[config.mk]
export PLATFORM = ihp-sg13g2
export DESIGN_NAME = pot_scan_sequencer
export DESIGN_NICKNAME = d
export VERILOG_FILES = /design/src/rtl/pot_scan_sequencer.sv
export SDC_FILE = /design/constraint.sdc
export NUM_CORES = 1
export LEC_CHECK = 0
export ABC_CLOCK_PERIOD_IN_PS = 1200
export BUFFER_PORTS_ARGS = -buffer_cell sg13g2_buf_1
export CORE_MARGIN = 20
export CORE_UTILIZATION = 45
export DETAILED_ROUTE_END_ITERATION = 10
export PLACE_DENSITY = 0.68
export REMOVE_ABC_BUFFERS = 1
export SLEW_MARGIN = 30
export SYNTH_ARGS = -nofsm -noshare
export SYNTH_HDL_FRONTEND = slang
export SYNTH_SLANG_ARGS = --single-unit
[constraint.sdc]
create_clock -name clk -period 1.2 [get_ports clk]
set_clock_uncertainty 0.1 [all_clocks]
set_input_delay 0.18 -clock clk [delete_from_list [all_inputs] [get_ports clk]]
set_output_delay 0.18 -clock clk [all_outputs]
set_load 0.03 [all_outputs]
[src/rtl/pot_scan_sequencer.sv]
// pot_scan_sequencer
//    Round-robin scheduler for the six slide-pot A2D conversions (LP, B1,
//    B2, B3, HP, volume). Each conversion is two SPI transactions on the
//    ADC128S: a channel-select, a settle wait, then a read of the same
//    channel. Results land in one output register per pot.
//
//    Parameters
//       SETTLE_CYCLES   idle cycles between select-done and read-wrt (>= 1)
//       SCAN_GAP        idle cycles after a full sweep (>= 1)
//
//    Ports
//       clk             system clock
//       rst_n           synchronous active-low reset
//       scan_en         sweeping allowed; on drop, finish current pot then park
//       wrt / cmd       start strobe and command word to the SPI master
//       done / rd_data  SPI completion pulse and receive word (result in [11:0])
//       *_pot, volume   latched 12-bit pot values
//       pot_vld/pot_idx one-cycle update pulse and the index updated
//       sweep_done      pulse after the volume register updates
//
//    Build option
//       POT_SMOOTH_EN   when defined, each store applies a 1/4 IIR step toward
//                       the new sample (the first store after reset loads raw)
//
//    state    | meaning
//    ---------+-------------------------------------------------------
//    S_IDLE   | parked; start a conversion at idx when scan_en is high
//    S_SEL    | channel-select transaction outstanding, wait for done
//    S_SETTLE | down-counting settle time before the read transaction
//    S_RD     | read transaction outstanding, capture rd_data on done
//    S_STORE  | write pot register, advance idx, chain or park
//    S_GAP    | down-counting inter-sweep gap
module pot_scan_sequencer #(
   parameter int SETTLE_CYCLES = 32,
   parameter int SCAN_GAP      = 1024
) (
   input  logic        clk,
   input  logic        rst_n,
   input  logic        scan_en,
   output logic        wrt,
   output logic [15:0] cmd,
   input  logic        done,
   input  logic [15:0] rd_data,
   output logic [11:0] LP_pot,
   output logic [11:0] B1_pot,
   output logic [11:0] B2_pot,
   output logic [11:0] B3_pot,
   output logic [11:0] HP_pot,
   output logic [11:0] volume,
   output logic        pot_vld,
   output logic [2:0]  pot_idx,
   output logic        sweep_done
);

   localparam logic [2:0] S_IDLE   = 3'd0;
   localparam logic [2:0] S_SEL    = 3'd1;
   localparam logic [2:0] S_SETTLE = 3'd2;
   localparam logic [2:0] S_RD     = 3'd3;
   localparam logic [2:0] S_STORE  = 3'd4;
   localparam logic [2:0] S_GAP    = 3'd5;

   localparam int CNT_MAX = (SETTLE_CYCLES > SCAN_GAP) ? SETTLE_CYCLES : SCAN_GAP;
   localparam int CNT_W   = $clog2(CNT_MAX + 1);
   localparam logic [CNT_W-1:0] SETTLE_LOAD = CNT_W'(SETTLE_CYCLES - 1);
   localparam logic [CNT_W-1:0] GAP_LOAD    = CNT_W'(SCAN_GAP - 1);

   logic [2:0]       state_q;
   logic [2:0]       idx_q;
   logic [CNT_W-1:0] cnt_q;
   logic [11:0]      sample_q;
   logic [11:0]      pot_q [6];
   logic [11:0]      new_val;

   // upper nibble of the receive word carries no conversion data
   logic unused_rd_hi;
   assign unused_rd_hi = ^rd_data[15:12];

   // board wiring of pots to ADC inputs is not in index order
   function automatic logic [15:0] cmd_word(input logic [2:0] i);
      logic [2:0] ch;
      case (i)
         3'd0:    ch = 3'd1;
         3'd1:    ch = 3'd0;
         3'd2:    ch = 3'd4;
         3'd3:    ch = 3'd2;
         3'd4:    ch = 3'd3;
         default: ch = 3'd7;
      endcase
      return {2'b00, ch, 11'h000};
   endfunction

`ifdef POT_SMOOTH_EN
   logic [5:0]         init_q;
   logic [11:0]        old_val;
   logic               old_init;
   logic signed [12:0] old_s;
   logic signed [12:0] diff_s;
   logic signed [12:0] sum_s;

   always_comb begin
      old_val  = '0;
      old_init = 1'b0;
      for (int i = 0; i < 6; i++) begin
         if (idx_q == 3'(i)) begin
            old_val  = pot_q[i];
            old_init = init_q[i];
         end
      end
      old_s   = $signed({1'b0, old_val});
      diff_s  = $signed({1'b0, sample_q}) - old_s;
      sum_s   = old_s + (diff_s >>> 2);
      new_val = old_init ? sum_s[11:0] : sample_q;
   end
`else
   always_comb begin
      new_val = sample_q;
   end
`endif

   always_ff @(posedge clk) begin
      if (!rst_n) begin
         state_q    <= S_IDLE;
         idx_q      <= '0;
         cnt_q      <= '0;
         sample_q   <= '0;
         wrt        <= 1'b0;
         cmd        <= '0;
         pot_vld    <= 1'b0;
         pot_idx    <= '0;
         sweep_done <= 1'b0;
         for (int i = 0; i < 6; i++) pot_q[i] <= '0;
`ifdef POT_SMOOTH_EN
         init_q     <= '0;
`endif
      end else begin
         wrt        <= 1'b0;
         pot_vld    <= 1'b0;
         sweep_done <= 1'b0;
         case (state_q)
            S_IDLE: begin
               if (scan_en) begin
                  state_q <= S_SEL;
                  wrt     <= 1'b1;
                  cmd     <= cmd_word(idx_q);
               end
            end
            S_SEL: begin
               if (done) begin
                  state_q <= S_SETTLE;
                  cnt_q   <= SETTLE_LOAD;
               end
            end
            S_SETTLE: begin
               if (cnt_q == '0) begin
                  state_q <= S_RD;
                  wrt     <= 1'b1;
               end else begin
                  cnt_q <= cnt_q - 1'b1;
               end
            end
            S_RD: begin
               if (done) begin
                  state_q  <= S_STORE;
                  sample_q <= rd_data[11:0];
               end
            end
            S_STORE: begin
               for (int i = 0; i < 6; i++) begin
                  if (idx_q == 3'(i)) begin
                     pot_q[i] <= new_val;
`ifdef POT_SMOOTH_EN
                     init_q[i] <= 1'b1;
`endif
                  end
               end
               pot_vld <= 1'b1;
               pot_idx <= idx_q;
               if (idx_q == 3'd5) begin
                  idx_q      <= '0;
                  sweep_done <= 1'b1;
                  state_q    <= S_GAP;
                  cnt_q      <= GAP_LOAD;
               end else begin
                  idx_q <= idx_q + 3'd1;
                  // chaining straight into SEL saves an IDLE cycle per pot
                  if (scan_en) begin
                     state_q <= S_SEL;
                     wrt     <= 1'b1;
                     cmd     <= cmd_word(idx_q + 3'd1);
                  end else begin
                     state_q <= S_IDLE;
                  end
               end
            end
            S_GAP: begin
               if (cnt_q == '0) state_q <= S_IDLE;
               else             cnt_q   <= cnt_q - 1'b1;
            end
            default: state_q <= S_IDLE;
         endcase
      end
   end

   assign LP_pot = pot_q[0];
   assign B1_pot = pot_q[1];
   assign B2_pot = pot_q[2];
   assign B3_pot = pot_q[3];
   assign HP_pot = pot_q[4];
   assign volume = pot_q[5];

endmodule

==> results.toml, run 1 <==
[flow_run]
drv_cap = 0

[run_status]
status = "finished, violations left"
violations = "fanout limit, setup timing"

[power_and_ir_drop]
pwr-share-comb = 0.130
sequentialPowerShare = 0.550
p_int_uw = 7670
power.net_switching_uw = 1810
vdd_ir_drop_max_mv = 11.1
p_sw_frac = 0.191
power_density_nw_per_um2 = 721
leakage_uw = 0.537
power_frac_clock = 0.320

[global_route]
grt_util_all_layers = 0.0822
antenna_found_initial = 0
grt_pass1_wl_um = 32100
grt_remaining_overflow = 0
grt_max_degree = 17
grt_pass1_vias = 4749

[cells_and_area]
design_area_um2 = 13200
final_nets = 917
antenna_cells = 0
regArea_um2 = 5400
fillers = 1021
multi_input_area_um2 = 3560
most-common-layout-cells = "162 x buf_1, 139 x nand2_1, 110 x tiehi"
drive_gt1_frac = 0.134
mostFrequentLayoutCell = "buf_1"
final_util = 0.647
area_growth_pct = 37.6
finalNonFillerCells = 897

[placement]
globalplace.congestion = 0.539
place_hpwl_um = 16100
dpl_worst_slack_ns = -0.0909
dp.cells = 848
io_buffers = 96
dpl_cell_area_um2 = 11700

[critical_path]
crit_path_start = "cnt_q[0]"
cp.required_ns = 1.27
worst_setup_path_start_kind = "flop"
end_kind = "flop"
worstPathMaxFanout = 4
regToRegEndpoint = "cnt_q[7]"
crit_type = "reg2reg"
worstSetupEndpoint = "cnt_q[7]"
crit_arrival_ns = 1.35
r2r_cells = 7
worstReg2RegStart = "cnt_q[0]"
reg2reg_setup_slack_ns = -0.08

[routing]
routed_wl_um = 21000
dr.pass1.iters = 4
drtAntennaViolNets = 0
vias_per_cell = 5.24
vias = 4704
drt_iter0_markers = 360
routedWlPerCell_um = 23.4
drc = 0

[floorplan]
ios = 114
dieArea_um2 = 34500
initial_utilization = 0.470
num_rows = 37
core_um2 = 20300
n_tap_cell = 0
die_x_um = 186
die_y_um = 186

[sta]
setup_violations = 23
fin_ws_ns = -0.0795
worst_slew_pin_slew_ns = 0.180
hold_violations = 0
fmax_mhz = 782
slew_headroom = 0.928
fanout_violations = 1
finalCritPeriodShare = 1.07
hold_slack_ns = 0.116
fin_crit_ns = 1.28
rsz0062_at_grt = "yes"
finalMaxSlewViolations = 0

[clocking]
cts_max_level = 4
clockRootBuffer = "buf_8"
cts.path.max_buffers = 2
cts_tree = "done"
clk-insertion-delay-late_ns = 0.30
clk_pin_slew_ns = 0.03
cts_buffers = 17
cts.sinks = 110

[logic_synthesis]
seq_area_frac_synth = 0.564
synth_top_area_frac = 0.564
synth_cells = 596
synth.distinct_cells = 36
yosys_warnings = 1
avgSynthCellArea_um2 = 16.0
synth_area_um2 = 9560
synth_area_leaders = "dfrbpq_1 56%, nand2_1 12%, o21ai_1 8.3%, a21oi_1 4.6%, buf_1 3.9%"
ys_seq_elements = 110
yosysTopAreaCell = "dfrbpq_1"

[worst_hold_path]
hold_path.class = "in2reg"
-- Yosys cell counts --
| cell | count |
|---|---|
| tielo | 1 |
| xor2_1 | 1 |
| nand3b_1 | 3 |
| buf_4 | 1 |
| tiehi | 1 |
| o21ai_1 | 87 |
| a21oi_1 | 48 |
| xnor2_1 | 3 |
| or2_1 | 4 |
| a22oi_1 | 1 |
| nor3_2 | 4 |
| or3_1 | 1 |
| and3_1 | 2 |
| nor2_1 | 17 |
| a221oi_1 | 6 |
| nand2b_1 | 16 |
| buf_16 | 1 |
| nor2_2 | 1 |
| and2_1 | 5 |
| buf_2 | 14 |
| dfrbpq_1 | 110 |
| nand2_1 | 164 |
| a21o_1 | 2 |
| nand2b_2 | 1 |
| nand3_1 | 12 |
| nor2b_1 | 2 |
| nor4_2 | 1 |
| buf_8 | 2 |
| and4_1 | 2 |
| nor4_1 | 1 |
| or4_1 | 1 |
| nor3_1 | 7 |
| buf_1 | 52 |
| nand4_1 | 6 |
| inv_1 | 15 |
| inv_8 | 1 |
-- metal layers --
metal,GRT usage,share of wire,vias up,wire [µm]
Metal1,-,-,2524,-
Metal2,0.217,0.55,2056,11500
Metal3,0.121,0.41,124,8640
Metal4,0.00197,0.039,0,813
Metal5,0,0,-,0
-- layout make-up --
class,instances,share of cell area
Multi-Input combinational cell,398,0.271
Clock buffer,17,0.0570
Timing Repair Buffer,231,0.185
Sequential cell,110,0.410
Clock inverter,2,0.000828
Tie cell,123,0.0679
Inverter,16,0.00773
-- flip-flops by register name, summed over array words and instances, names as in the netlist --
signal / count
pot_q: 72
new_val: 12
cnt_q: 11
cmd: 3
idx_q: 3
pot_idx: 3
state_q: 3
pot_vld: 1
sweep_done: 1
wrt: 1
-- kinds of logic (layout without fill, tap and decap cells) --
logic type / count (synthesis) / in the layout / share of synthesized area
flops: 110 / 110 / 0.564
compound gates: 144 / 144 / 0.141
xor+xnor: 4 / 4 / 0.00607
simple gates: 250 / 250 / 0.213
other cells: 2 / 123 / 0.00152
buf+inv: 86 / 266 / 0.0744
-- timing repair --
action                     in CTS  in global routing
hold endpoints to repair       12                  0
cloned                          0                  0
gates resized for setup        19                 48
setup endpoints to repair      63                 85
hold buffers                   12                  0
pin swaps                       5                  7
setup buffers                   9                 10
-- power groups by stage --
stage	Sequential (µW)	Clock, µW	Combinational (µW)
after global placement	5250	0	1060
after global routing	5220	3210	1350
after detailed placement	5250	0	1080
final	5220	3030	1230
after floorplan	5290	0	644
after CTS	5210	3080	1170
-- how the worst min path moves through the flow --
| stage | to | cells after the start | startpoint | slack [ns] |
|---|---|---|---|---|
| floorplan | cnt_q[10] | 2 | cnt_q[10] | 0.15 |
| global placement | cnt_q[10] | 2 | cnt_q[10] | 0.16 |
| detailed placement | cnt_q[10] | 2 | cnt_q[10] | 0.17 |
| CTS | cmd[13] | 4 | scan_en | 0.10 |
| global route | pot_q[1][11] | 4 | rst_n | 0.14 |
| finish | cmd[13] | 4 | scan_en | 0.12 |
-- critical path, cell delays in order, from the launching register on --
cell and delay, ns:
dfrbpq_1 0.18, nor4_2 0.20, nand4_1 0.16, a22oi_1 0.13, buf_2 0.13, buf_1 0.10
or2_1 0.09, a221oi_1 0.07
-- through the flow --
step | total power (µW) | setup TNS (ns)
after global routing | 9790 | -2.60
final | 9480 | -0.633
after CTS | 9460 | -0.475
after global placement | 6310 | -1.38
after detailed placement | 6340 | -2.07
after floorplan | 5930 | -33.65
Note: power is estimated with default switching activity, not from simulation.
==> run 2, diff against run 1 <==
- REMOVE_ABC_BUFFERS: 1 -> default
==> results.toml, run 2 (synthesized netlist as in run 1, its figures left out) <==
[run_status]
status = "finished, violations left"
violations = "fanout limit, setup timing"

[routing]
metal3WireLength_um = 8420
metal4WireLength_um = 821
routed_wl_um = 20700
vias = 4704
dr.pass1.iters = 4
drtAntennaViolNets = 0
drc = 0
routedWlPerCell_um = 23.2
routed.top_layer = "Metal5"
vias_per_cell = 5.27
wl_metal2_um = 11500
drt_iter0_markers = 251

[critical_path]
regToRegEndpoint = "cnt_q[5]"
end_kind = "flop"
max_stage_delay_ns = 0.18
r2r_cells = 6
worstPathMaxFanout = 7
crit_type = "reg2reg"
worstReg2RegStart = "cnt_q[0]"
slowest_stage = "dfrbpq_2"
worstPathCellList = "nor4_2 -> nand4_1 -> a22oi_1 -> buf_8 -> inv_8 -> a221oi_1"
reg2reg_setup_slack_ns = -0.03
crit_arrival_ns = 1.29
worst_setup_path_start_kind = "flop"
cp.required_ns = 1.25

[cells_and_area]
drive_gt1_frac = 0.109
mostFrequentLayoutCell = "buf_1"
area_growth_pct = 34.0
antenna_cells = 0
most-common-layout-cells = "167 x buf_1, 151 x nand2_1, 110 x tiehi"
finalNonFillerCells = 893
largest_reg_flops = 72
design_area_um2 = 12800
final_nets = 900
regMostFlops = "pot_q"

[placement]
globalplace.congestion = 0.476
place_hpwl_um = 15900
dpl_cell_area_um2 = 11600
dp.cells = 843
io_buffers = 96

[global_route]
antenna_found_initial = 0
grt_pass1_wl_um = 31800
grt_util_all_layers = 0.0816
grt_remaining_overflow = 0
grt_max_degree = 17
grt_pass1_vias = 4741

[sta]
hold_violations = 0
tns_ns = -0.198
setup_violations = 12
finalCritPeriodShare = 1.03
finalMaxSlewViolations = 0
fin_ws_ns = -0.0326
fin_crit_ns = 1.23
worst_slew_pin_slew_ns = 0.287
fmax_mhz = 811
fanout_violations = 1
rsz0062_at_grt = "yes"
slew_headroom = 0.885

[clocking]
clk-insertion-delay-late_ns = 0.30
clockRootBuffer = "buf_8"
clk_pin_slew_ns = 0.03
cts_max_level = 4
cts_buffers = 17
cts_tree = "done"
cts.path.max_buffers = 2
cts.sinks = 110

[worst_hold_path]
hold_path.class = "in2reg"
hold_depth = 3
holdCritStartpoint = "scan_en"
hold-path-endpoint = "cmd[13]"

[floorplan]
core_um2 = 20300
n_tap_cell = 0
dieArea_um2 = 34500
ios = 114
die_x_um = 186
num_rows = 37
die_y_um = 186
initial_utilization = 0.470

[flow_run]
drv_cap = 0

[power_and_ir_drop]
vdd_ir_drop_max_mv = 19.6
power_density_nw_per_um2 = 750
leakage_uw = 0.547
## run 2: repair_timing
action                                  CTS  global route
pin swaps                                10             9
endpoints found under the setup margin   54            93
setup buffers                             6             3
hold buffers                             12             0
hold endpoints to repair                 12             0
gates resized for setup                   8            22
## run 2: critical path, delay by kind of cell (launching register included)
family	cells	cell delay, ns
DFF	1	0.18
and+or+nand+nor	2	0.33
AOI/OAI and AO/OA	2	0.31
buffers and inverters	2	0.16
## run 2: how the worst max path moves through the flow
stage | startpoint | end | depth (start not counted)
after CTS | cnt_q[3] | cnt_q[5] | 6
final | cnt_q[0] | cnt_q[5] | 6
after global routing | cnt_q[0] | cnt_q[5] | 6
after detailed placement | cnt_q[0] | cnt_q[2] | 6
after global placement | state_q[1] | pot_q[2][0] | 8
after floorplan | state_q[0] | cnt_q[9] | 7
## run 2: per-stage QoR
stage          hold slack (ns)  power, µW  utilization  worst slack, ns
5_1_grt                 0.0825       9940        0.630           -0.156
4_1_cts                 0.0550       9670        0.625          -0.0488
3_3_place_gp             0.162       6300        0.570          -0.0234
2_1_floorplan            0.150       6100            -           -0.108
6_report                0.0652       9610        0.630          -0.0326
3_5_place_dp             0.162       6340        0.570          -0.0556
## run 2: cell type report
cell class	instances	area, µm²
repair buffers	214	2050
clock inverters	2	10.9
tie cells	123	893
multi-input cells	398	3520
clock buffers	30	844
inverters	16	99.8
flip-flops and latches	110	5390
fillers	1055	7530
## run 2: per-layer routing
layer,global-route usage,up-vias
Metal1,-,2496
Metal2,0.215,2106
Metal3,0.121,100
Metal4,0.00197,2
Metal5,0,-
## run 2: report_power, final
| group | switching, µW | internal (µW) | total, µW |
|---|---|---|---|
| sequential | 74.4 | 5150 | 5230 |
| clock | 1070 | 2120 | 3190 |
| combinational | 698 | 494 | 1190 |
| total | 1840 | 7770 | 9610 |
==> run 3, diff against run 2 <==
- ABC_AREA: default -> 1
- ABC_CLOCK_PERIOD_IN_PS: 1200 -> 1040
- CTS_BUF_LIST: default -> sg13g2_buf_2 sg13g2_buf_4 sg13g2_buf_8
- PLACE_DENSITY: 0.68 -> 0.69
- clock period: 1.2 -> 1.04 ns (I/O delays scaled with it)
==> results.toml, run 3 <==
[clocking]
clk-insertion-delay-late_ns = 0.24
cts.path.max_buffers = 2
cts_tree = "done"
clockRootBuffer = "buf_8"
clk_pin_slew_ns = 0.03
cts_max_level = 4
cts_buffers = 17
cts.sinks = 110

[global_route]
grt_pass1_vias = 4490
antenna_found_initial = 0
grt_remaining_overflow = 0
grt_util_all_layers = 0.0791
grt_max_degree = 17
grt-busiest-layer = "Metal2"
metal4_usage = 0
grt_util_metal2 = 0.207
grt_pass1_wl_um = 29600
metal3_usage = 0.120

[critical_path]
crit_arrival_ns = 1.20
slowest_stage = "a21oi_2"
max_stage_delay_ns = 0.20
crit_path_frequent_cell = "nand2_1"
worst_setup_path_start_kind = "flop"
worstPathMaxFanout = 8
crit_buf_inv = 1
worstPathCellList = "buf_2 -> nor2_2 -> nand2_1 -> nand2_1 -> nand2_2 -> a21oi_2 -> nand2_1 -> nor2b_1"
cp_top_family = "simple AND/OR/NAND/NOR gates"
cp.required_ns = 1.06
crit_type = "reg2reg"
end_kind = "flop"

[cells_and_area]
largest_reg_flops = 72
most-common-layout-cells = "164 x buf_1, 110 x tiehi, 102 x dfrbpq_1"
regMostFlops = "pot_q"
area_growth_pct = 39.8
multi_input_area_um2 = 3190
finalNonFillerCells = 882
regArea_um2 = 5400
antenna_cells = 0
drive_gt1_frac = 0.228
final_nets = 889
fillers = 1005
mostFrequentLayoutCell = "buf_1"

[sta]
setup_violations = 106
fmax_mhz = 848
finalMaxSlewViolations = 0
finalCritPeriodShare = 1.13
worst_slew_pin_slew_ns = 0.216
slew_headroom = 0.914
fin_ws_ns = -0.139
hold_violations = 0
fanout_violations = 1
rsz0062_at_grt = "yes"
fin_crit_ns = 1.18

[placement]
io_buffers = 96
dp.cells = 828
globalplace.congestion = 0.557
dpl_worst_slack_ns = -0.122
place_hpwl_um = 15200

[routing]
routed_wl_um = 19200
drc = 0
dr.pass1.iters = 4
drtAntennaViolNets = 0
vias = 4418
drt_iter0_markers = 199
vias_per_cell = 5.01
routedWlPerCell_um = 21.8

[logic_synthesis]
synth_cells = 542
synth.distinct_cells = 27
synth_top_area_frac = 0.608
ys.flop_type = "dfrbpq_1"
ys_seq_elements = 110
synth_area_leaders = "dfrbpq_1 61%, nand2_1 10%, o21ai_1 9.7%, a21oi_1 3.4%, inv_1 2.9%"
synth_common_cells = "126 x nand2_1, 110 x dfrbpq_1, 95 x o21ai_1"
synth_area_um2 = 8870
yosysTopAreaCell = "dfrbpq_1"
avgSynthCellArea_um2 = 16.4
yosys_warnings = 1
yosysMostFrequentCell = "nand2_1"
seq_area_frac_synth = 0.608

[run_status]
status = "finished, violations left"
violations = "fanout limit, setup timing"

[floorplan]
num_rows = 36
initial_utilization = 0.465
die_y_um = 180
core_um2 = 19100
dieArea_um2 = 32500
die_x_um = 180
n_tap_cell = 0
ios = 114

[power_and_ir_drop]
power_density_nw_per_um2 = 935
p_total_uw = 11600
leakage_uw = 0.481
vdd_ir_drop_max_mv = 19.5

[worst_hold_path]
hold_path.class = "in2reg"

[flow_run]
drv_cap = 0
[run 3: path summary, 6_finish.rpt]
check | start | to | slack, ns | cells after the start
min | rd_data[0] | new_val[0] | 0.04 | 3
max reg2reg | state_q[0] | cnt_q[5] | -0.14 | 8
min reg2reg | new_val[8] | pot_q[5][8] | 0.19 | 2
max | state_q[0] | cnt_q[5] | -0.14 | 8
[run 3: layout make-up]
type | instances | area share
sequential | 110 | 0.436
multi-input combinational | 343 | 0.257
timing repair buffer | 220 | 0.165
tie | 123 | 0.0720
clock buffer | 30 | 0.0419
inverter | 54 | 0.0271
clock inverter | 2 | 0.000878
[run 3: logic make-up after synthesis]
kind of cell | share of synthesized area
AO/OA/AOI/OAI | 0.137
buffers and inverters | 0.0673
flip-flops | 0.608
other | 0.00164
AND/OR/NAND/NOR | 0.187
[run 3: worst reg2reg max path, stage by stage, from the launching register on]
cell      delay [ns]
dfrbpq_2        0.19
buf_2           0.09
nor2_2          0.06
nand2_1         0.08
nand2_1         0.07
nand2_2         0.09
a21oi_2         0.20
nand2_1         0.09
nor2b_1         0.09
[run 3: metal layers]
metal   routed length, µm  vias up
Metal1                  -     2371
Metal3               7950       71
Metal4                539        0
Metal5                  0        -
Metal2              10700     1976
[run 3: where the power goes]
| part | internal [µW] | total, µW | switching, µW |
|---|---|---|---|
| Clock | 1440 | 2470 | 1030 |
| Combinational | 1230 | 2810 | 1580 |
| Sequential | 6170 | 6310 | 138 |
| Total | 8840 | 11600 | 2750 |
[run 3: stage by stage]
stage	instance area, µm²	util	hold slack (ns)	setup TNS [ns]
6_report	12400	0.650	0.0382	-9.27
5_1_grt	12400	0.650	0.00985	-15.89
4_1_cts	12100	0.635	0.00568	-5.84
3_5_place_dp	11200	0.588	0.178	-6.86
3_3_place_gp	11200	0.588	0.174	-4.91
2_1_floorplan	9860	-	0.167	-0.903
[run 3: what timing repair did]
item | CTS | global route
gates resized for setup | 59 | 44
pin swaps | 10 | 14
endpoints found under the setup margin | 101 | 109
setup buffers | 14 | 14
hold buffers | 0 | 1
endpoints found under the hold margin | 0 | 1
